$ cat src/rtl/param_window_detector_pkg.sv
// rtl/param_window_detector_pkg.sv - shared state encodings and default pattern for the window detector
// Contents: state_t (FILL/ARMED/HOLDOFF; encoding 2'd3 is illegal and
// recovers to FILL), DEFAULT_PATTERN (MSB = oldest bit in window).
package param_window_detector_pkg;

    typedef enum logic [1:0] {
        ST_FILL    = 2'd0,
        ST_ARMED   = 2'd1,
        ST_HOLDOFF = 2'd2
    } state_t;

    localparam logic [6:0] DEFAULT_PATTERN = 7'b1110011;

endpackage

$ cat src/rtl/sat_counter.sv
// rtl/sat_counter.sv - saturating event counter with clear
// Ports: clk, rst (sync active-high), inc (count one event), clr (restart
// from zero; an inc on the same edge is still counted), count (holds at max).
module sat_counter #(
    parameter int CNT_W = 8
) (
    input  logic             clk,
    input  logic             rst,
    input  logic             inc,
    input  logic             clr,
    output logic [CNT_W-1:0] count
);

    localparam logic [CNT_W-1:0] CNT_MAX = '1;

    always_ff @(posedge clk) begin
        if (rst) begin
            count <= '0;
        end else if (clr) begin
            count <= inc ? CNT_W'(1) : '0;
        end else if (inc && (count != CNT_MAX)) begin
            count <= count + CNT_W'(1);
        end
    end

endmodule

$ cat src/rtl/param_window_detector.sv
// rtl/param_window_detector.sv - sliding-window masked pattern detector with saturating match count
// Ports: clk, rst (sync active-high), in/in_valid (serial bit + qualifier),
// pat_load/pat_in/mask_in (load pattern and care mask, restart detection),
// overlap (1 = overlapping matches), cnt_clr (clear counter),
// dec (registered one-cycle match pulse), match_cnt (saturating count),
// armed (window holds W fresh bits).
module param_window_detector
    import param_window_detector_pkg::*;
#(
    parameter int             W       = 7,
    parameter logic [W-1:0]   PATTERN = DEFAULT_PATTERN,
    parameter int             CNT_W   = 8
) (
    input  logic             clk,
    input  logic             rst,
    input  logic             in,
    input  logic             in_valid,
    input  logic             pat_load,
    input  logic [W-1:0]     pat_in,
    input  logic [W-1:0]     mask_in,
    input  logic             overlap,
    input  logic             cnt_clr,
    output logic             dec,
    output logic [CNT_W-1:0] match_cnt,
    output logic             armed
);

    localparam int             FW        = $clog2(W + 1);
    localparam logic [FW-1:0]  FILL_FULL = FW'(W);

    logic [W-1:0]  sr;
    logic [W-1:0]  nsr;
    logic [W-1:0]  pattern;
    logic [W-1:0]  mask;
    logic [FW-1:0] fill;
    logic [FW-1:0] fill_inc;
    logic [FW-1:0] fill_next;
    state_t        state;
    state_t        state_next;
    logic          shift;
    logic          hit;

    // pat_load wins over a simultaneous valid bit, which is dropped.
    assign shift    = in_valid && !pat_load;
    assign nsr      = {sr[W-2:0], in};
    assign fill_inc = (fill == FILL_FULL) ? fill : fill + FW'(1);

    // Compare against the window as it will be after this shift; the window
    // must hold W fresh bits once the shift lands. An all-zero mask disables.
    assign hit = shift && (fill_inc == FILL_FULL) && (mask != '0) &&
                 (((nsr ^ pattern) & mask) == '0);

    always_comb begin
        state_next = state;
        fill_next  = fill;
        if (pat_load) begin
            state_next = ST_FILL;
            fill_next  = '0;
        end else begin
            case (state)
                ST_FILL, ST_HOLDOFF: begin
                    if (shift) begin
                        fill_next = fill_inc;
                        if (fill_inc == FILL_FULL) begin
                            state_next = ST_ARMED;
                        end
                    end
                end
                ST_ARMED: begin
                    if (shift) begin
                        fill_next = fill_inc;
                    end
                end
                default: begin
                    state_next = ST_FILL;
                    fill_next  = '0;
                end
            endcase
            // Non-overlapping mode: the matched bits cannot seed the next match.
            if (hit && !overlap) begin
                state_next = ST_HOLDOFF;
                fill_next  = '0;
            end
        end
    end

    always_ff @(posedge clk) begin
        if (rst) begin
            sr      <= '0;
            pattern <= PATTERN;
            mask    <= '1;
            fill    <= '0;
            state   <= ST_FILL;
            dec     <= 1'b0;
        end else begin
            dec   <= hit;
            state <= state_next;
            fill  <= fill_next;
            if (pat_load) begin
                pattern <= pat_in;
                mask    <= mask_in;
            end
            if (shift) begin
                sr <= nsr;
            end
        end
    end

    assign armed = (state == ST_ARMED);

    sat_counter #(
        .CNT_W(CNT_W)
    ) u_match_cnt (
        .clk  (clk),
        .rst  (rst),
        .inc  (hit),
        .clr  (cnt_clr),
        .count(match_cnt)
    );

endmodule

$ cat config.mk
export PLATFORM = asap7
export DESIGN_NAME = param_window_detector
export DESIGN_NICKNAME = d
export VERILOG_FILES = /design/src/rtl/param_window_detector_pkg.sv /design/src/rtl/sat_counter.sv /design/src/rtl/param_window_detector.sv
export SDC_FILE = /design/constraint.sdc
export NUM_CORES = 1
export LEC_CHECK = 0
export BUFFER_PORTS_ARGS = -buffer_cell BUFx2_ASAP7_75t_R
export CAP_MARGIN = 10
export CORE_MARGIN = 3
export CORE_UTILIZATION = 35
export CORNER = WC
export DETAILED_ROUTE_END_ITERATION = 16
export GPL_TIMING_DRIVEN = 0
export HOLD_SLACK_MARGIN = 15.0
export PLACE_DENSITY = 0.67
export SYNTH_ARGS = -nofsm -noshare
export SYNTH_HDL_FRONTEND = slang
export SYNTH_SLANG_ARGS = --single-unit
export TNS_END_PERCENT = 5
$ cat constraint.sdc
# times in ps, capacitances in fF
create_clock -name clk -period 710 [get_ports clk]
set_input_delay 35.5 -clock clk [delete_from_list [all_inputs] [get_ports clk]]
set_output_delay 35.5 -clock clk [all_outputs]
set_load 3 [all_outputs]
---- After elaboration in Yosys (flattened, before gate mapping) ----
Index checks and enable logic that the tools add are counted.
word-level totals
  register bits ........................... 34
  bits of input ports ..................... 21
  output and inout bits ................... 10
  word-level logic and storage cells ...... 51
cells by class
  $add $sub $neg .......................... 2
  equal/unequal tests ..................... 10
  mux-type cells .......................... 8
  bitwise operators ....................... 4
  reductions and logical operators ........ 19
operators by type and width
  operator                                                                number
  8-bit two-way mux                                                       2
  8-bit by 1-bit adder with 8-bit output (second input constant)          1
  8-bit != test (second input constant)                                   1
  7-bit AND                                                               1
  7-bit logical NOT                                                       1
  7-bit nonzero test                                                      1
  7-bit XOR                                                               1
  3-bit equality test (second input constant)                             2
  1-bit logical AND                                                       6
  2-bit two-way mux                                                       3
  3-bit != test (second input constant)                                   2
  3-bit AND reduction                                                     2
  3-bit OR reduction                                                      2
  2-bit != test (second input constant)                                   2
  2-bit case mux with 2 select lines                                      1
  2-bit OR reduction                                                      2
  4-bit OR reduction                                                      1
  3-bit by 1-bit adder with 3-bit output (second input constant)          1
  3-bit two-way mux                                                       1
  2-bit by 1-bit equality test with 1-bit output (second input constant)  1
  2-bit equality test (second input constant)                             1
  1-bit logical NOT                                                       2
  2-bit logical NOT                                                       1
  2-bit by 1-bit != test with 1-bit output (second input constant)        1
  other kinds (3)                                                         4

---- Logic depth before layout (Yosys ltp) ----
  depth in word-level cells ............... 9
  mapped depth ............................ 6
  gate-level depth less buffers ........... 5

---- Cells and area by module ----
Synthesis repeated with hierarchy kept, for this count alone.
second synthesis, totals
  cell total of the unflattened synthesis .. 200
  area, all modules ....................... 25.661 µm²
by module, submodules not included
  module                 times used  cells each  area an instance (µm²)  seq. area each (µm²)
  param_window_detector  1           152         19.683                  7.582
  sat_counter            1           48          5.978                   2.333

---- Worst setup path after synthesis ----
No wires, ideal clock.
  path type ............................... reg2reg
  start ................................... register sr[4]
  end ..................................... register u_match_cnt.count[6]
  library setup time ...................... 7.9 ps
  arrival ................................. 448.4 ps
  required time ........................... 702.1 ps
  path slack .............................. 253.7 ps
  cell stages (with the launch flop) ...... 7
  path buffers ............................ 1
  period minus slack after synthesis ...... 456.3 ps
  cell sequence ........................... DFFHQNx1 -> XOR2x1 -> AO222x2 -> OR5x2 -> OR3x1 -> OA211x2 -> BUFx6f
on the way
  cells in the longest elaborated chain, start to end .. 6
RTL lines
  what                          line                          text
  start: declaration            param_window_detector.sv:31   logic [W-1:0] sr;
  start signal: assignment      param_window_detector.sv:104  sr <= nsr;
  7-bit XOR                     param_window_detector.sv:51   (((nsr ^ pattern) & mask) == '0);
  7-bit AND                     param_window_detector.sv:51
  7-bit logical NOT             param_window_detector.sv:51
  1-bit logical AND             param_window_detector.sv:50   assign hit = shift && (fill_inc == FILL_FULL) && (mask != '0) &&
  1-bit logical AND             sat_counter.sv:21             end else if (inc && (count != CNT_MAX)) begin
  2-bit nonzero test (no line)  n/a
  end signal: assignment        sat_counter.sv:20             count <= inc ? CNT_W'(1) : '0;
  end signal: assignment        sat_counter.sv:22             count <= count + CNT_W'(1);
  end: declaration              sat_counter.sv:11             output logic [CNT_W-1:0] count
No other way between the ends.
A chain may end at the register's enable or synchronous reset.

---- Worst setup path in the final report ----
Ends and elaborated chain as after synthesis.

==> flow_summary.ini <==
[run_status]
status = finished, final reports clean

[yosys]
synth_area_um2 = 25.8
synth-simple-area-share = 0.263
synth_comb_area_leader = simple AND/OR/NAND/NOR gates
ys.warnings.count = 1
synth-seq-cells = 34
ys.flop_type = DFFHQNx1
syn_inst = 204
synth_cell_types = 28
syn_area_per_cell_um2 = 0.127
ys_seq_area_frac = 0.384
synth_compound_area_frac = 0.198
syn-num-nets = 225
synthAdderAreaFrac = 0
synth-xor-area-share = 0.0627
async_reset_ff_frac = 0

[worst_setup_path]
cp_max_fo = 5
cp.arrival_ps = 568
r2r_start = sr[4]$_SDFFE_PP0P_
cp-start-kind = register
worst_ep_required_time_ps = 790
cp-startpoint = sr[4]$_SDFFE_PP0P_
crit_type = register to register
endpoint_kind = register

[detailed_routing]
dr.pass1.iters = 2
vias = 1807
ant_nets = 0
drt_iter0_drc = 39
drc = 0
viasPerCell = 5.68
routedWlPerCell_um = 1.57
wirelength_um = 500

[die]
coreArea_um2 = 69.1
die_h_um = 14.6
pin_count = 31
dieArea_um2 = 213
initial_utilization = 0.374
fp.dieW_um = 14.6
rows = 30

[timing]
relSlewSlack = 0.686
period_needed_ps = 488
max_freq_mhz = 2050
setup_viol = 0
totalNegativeSetupSlack_ps = 0
tightest_slew_ps = 100
hold_violations = 0
post-route-period-util = 0.688
finClkSkew_ps = 8.43
rsz0062_at_grt = no
slew_violations = 0

[clock_network]
cts_tree = done
cts_buffers = 5
clock_path_buffers = 2
htreeDepth = 2
clock_sinks = 34
insertion_delay_ps = 79
cts-root-buf = BUFx2
cts_setup_buffers = 0
clk_pin_slew_ps = 53

[hold_path]
hp-start = rst
hold_class = primary input to register

[global_route]
grt_pass1_vias = 1757
overflow = 0
grtUsageTotal = 0.0302
grt_max_degree = 12
grt_pass1_wl_um = 831

[layout]
fin_area_um2 = 32.0
drive_above_1_share = 0.477
diodes = 0
syn2layout_area_growth_pct = 24.1
final_nets = 278
fin_cells = 318

[placement]
gp_congestion = 0.509
dpl_cell_area_um2 = 29.7
dp_hpwl_um = 404
port_buffers = 29
dpl.cell_count = 293

[power]
vdd_drop_max_mv = 0.947
p_per_area_nw_per_um2 = 3130
p_leak_nw = 391

[job]
cap_violations = 0
[cells in the mapped netlist, types with 5 or more instances]
cell       n  area share
AND3x1     5       0.017
AO21x1    15       0.051
OA21x2     5       0.020
INVx1     23       0.039
BUFx2     15       0.042
DFFHQNx1  34        0.38
NAND2x1   23       0.078
OR4x1      5       0.020
OR3x1     10       0.034
AND2x2     6       0.020
XNOR2x2    6       0.037
OA211x2   11       0.050
OR2x2     14       0.047
[layout by cell type, fill, tap and decap left out]
cell      instances
NAND2x1          23
AO222x2           1
AND2x2            6
OR5x2             1
OR2x2            14
XNOR2x2           6
OR3x1            10
OAI22x1           3
OA22x2            2
AND4x1            2
BUFx24            1
NOR3x1            1
XOR2x2            3
BUFx10            1
OR4x2             2
BUFx6f            2
AO21x1           15
DFFHQNx1         34
BUFx2            66
OA21x2            5
OR4x1             5
INVx1            23
AOI21x1           4
OA222x2           1
BUFx4f            1
AND5x1            1
OA211x2          11
OAI21x1           4
XOR2x1            1
AND3x1            5
NOR2x1            4
[power breakdown]
group | switching [W] | internal, W
Combinational | 0.00000524 | 0.00000818
Clock | 0.0000154 | 0.0000232
Sequential | 0.00000185 | 0.0000460
Total | 0.0000225 | 0.0000774
[cells by family (layout without fill, tap and decap cells)]
group | Yosys count | after routing
simple gates | 74 | 74
compound gates | 46 | 46
buf+inv | 40 | 94
flops | 34 | 34
xor+xnor | 10 | 10
[final cells by class]
cell class / count / area [um2]
Tap cell: 60 / 1.75
Sequential cell: 34 / 9.91
Multi-Input combinational cell: 130 / 13.5
Buffer: 17 / 1.39
Clock buffer: 8 / 1.12
Inverter: 23 / 1.01
Fill cell: 377 / 37.1
Timing Repair Buffer: 46 / 3.35
[registers in the layout, indices dropped and copies added (netlist names)]
signal	count
state	2
dec	1
pattern	7
sr	6
fill	3
u_match_cnt.count	8
mask	7
[routing by layer]
metal,up-vias,share of wire,wire length [um],global-route usage
M1,784,-,-,-
M6,0,0,0,0
M2,944,0.43,214,0.0650
M3,63,0.41,204,0.0513
M4,16,0.11,55,0.0206
M5,0,0.050,25,0.0118
M7,-,0,0,0
[final timing paths]
kind                                             to  slack [ps]  cells past startpoint
setup reg to reg  u_match_cnt.count[6]$_SDFFE_PP0P_         222                      6
hold reg to reg   u_match_cnt.count[7]$_SDFFE_PP0P_          93                      1
hold / removal              pattern[4]$_SDFFE_PP1P_          21                      3
setup / recovery  u_match_cnt.count[6]$_SDFFE_PP0P_         222                      6
[stage by stage]
step / util / setup slack (ps) / power (W) / hold slack, ps
6_report: 0.464 / 222 / 0.000100 / 21.5
5_1_grt: 0.464 / 213 / 0.000104 / 17.5
4_1_cts: 0.464 / 223 / 0.000101 / 21.1
3_5_place_dp: 0.430 / 232 / 0.0000624 / 83.2
3_3_place_gp: 0.430 / 236 / 0.0000624 / 83.5
2_1_floorplan: - / 254 / 0.0000597 / 53.9
[worst max-delay path: stages (launching register included)]
cell and delay [ps]:
DFFHQNx1 117, XOR2x1 52, AO222x2 81, OR5x2 97
OR3x1 60, OA211x2 54, BUFx6f 27
[timing repair]
| action | 4_1_cts | 5_1_grt |
|---|---|---|
| hold buffers | 17 | 0 |
| resized for setup | 0 | 0 |
| hold endpoints to repair | 18 | 0 |
Note: power is estimated with default switching activity, not from simulation.
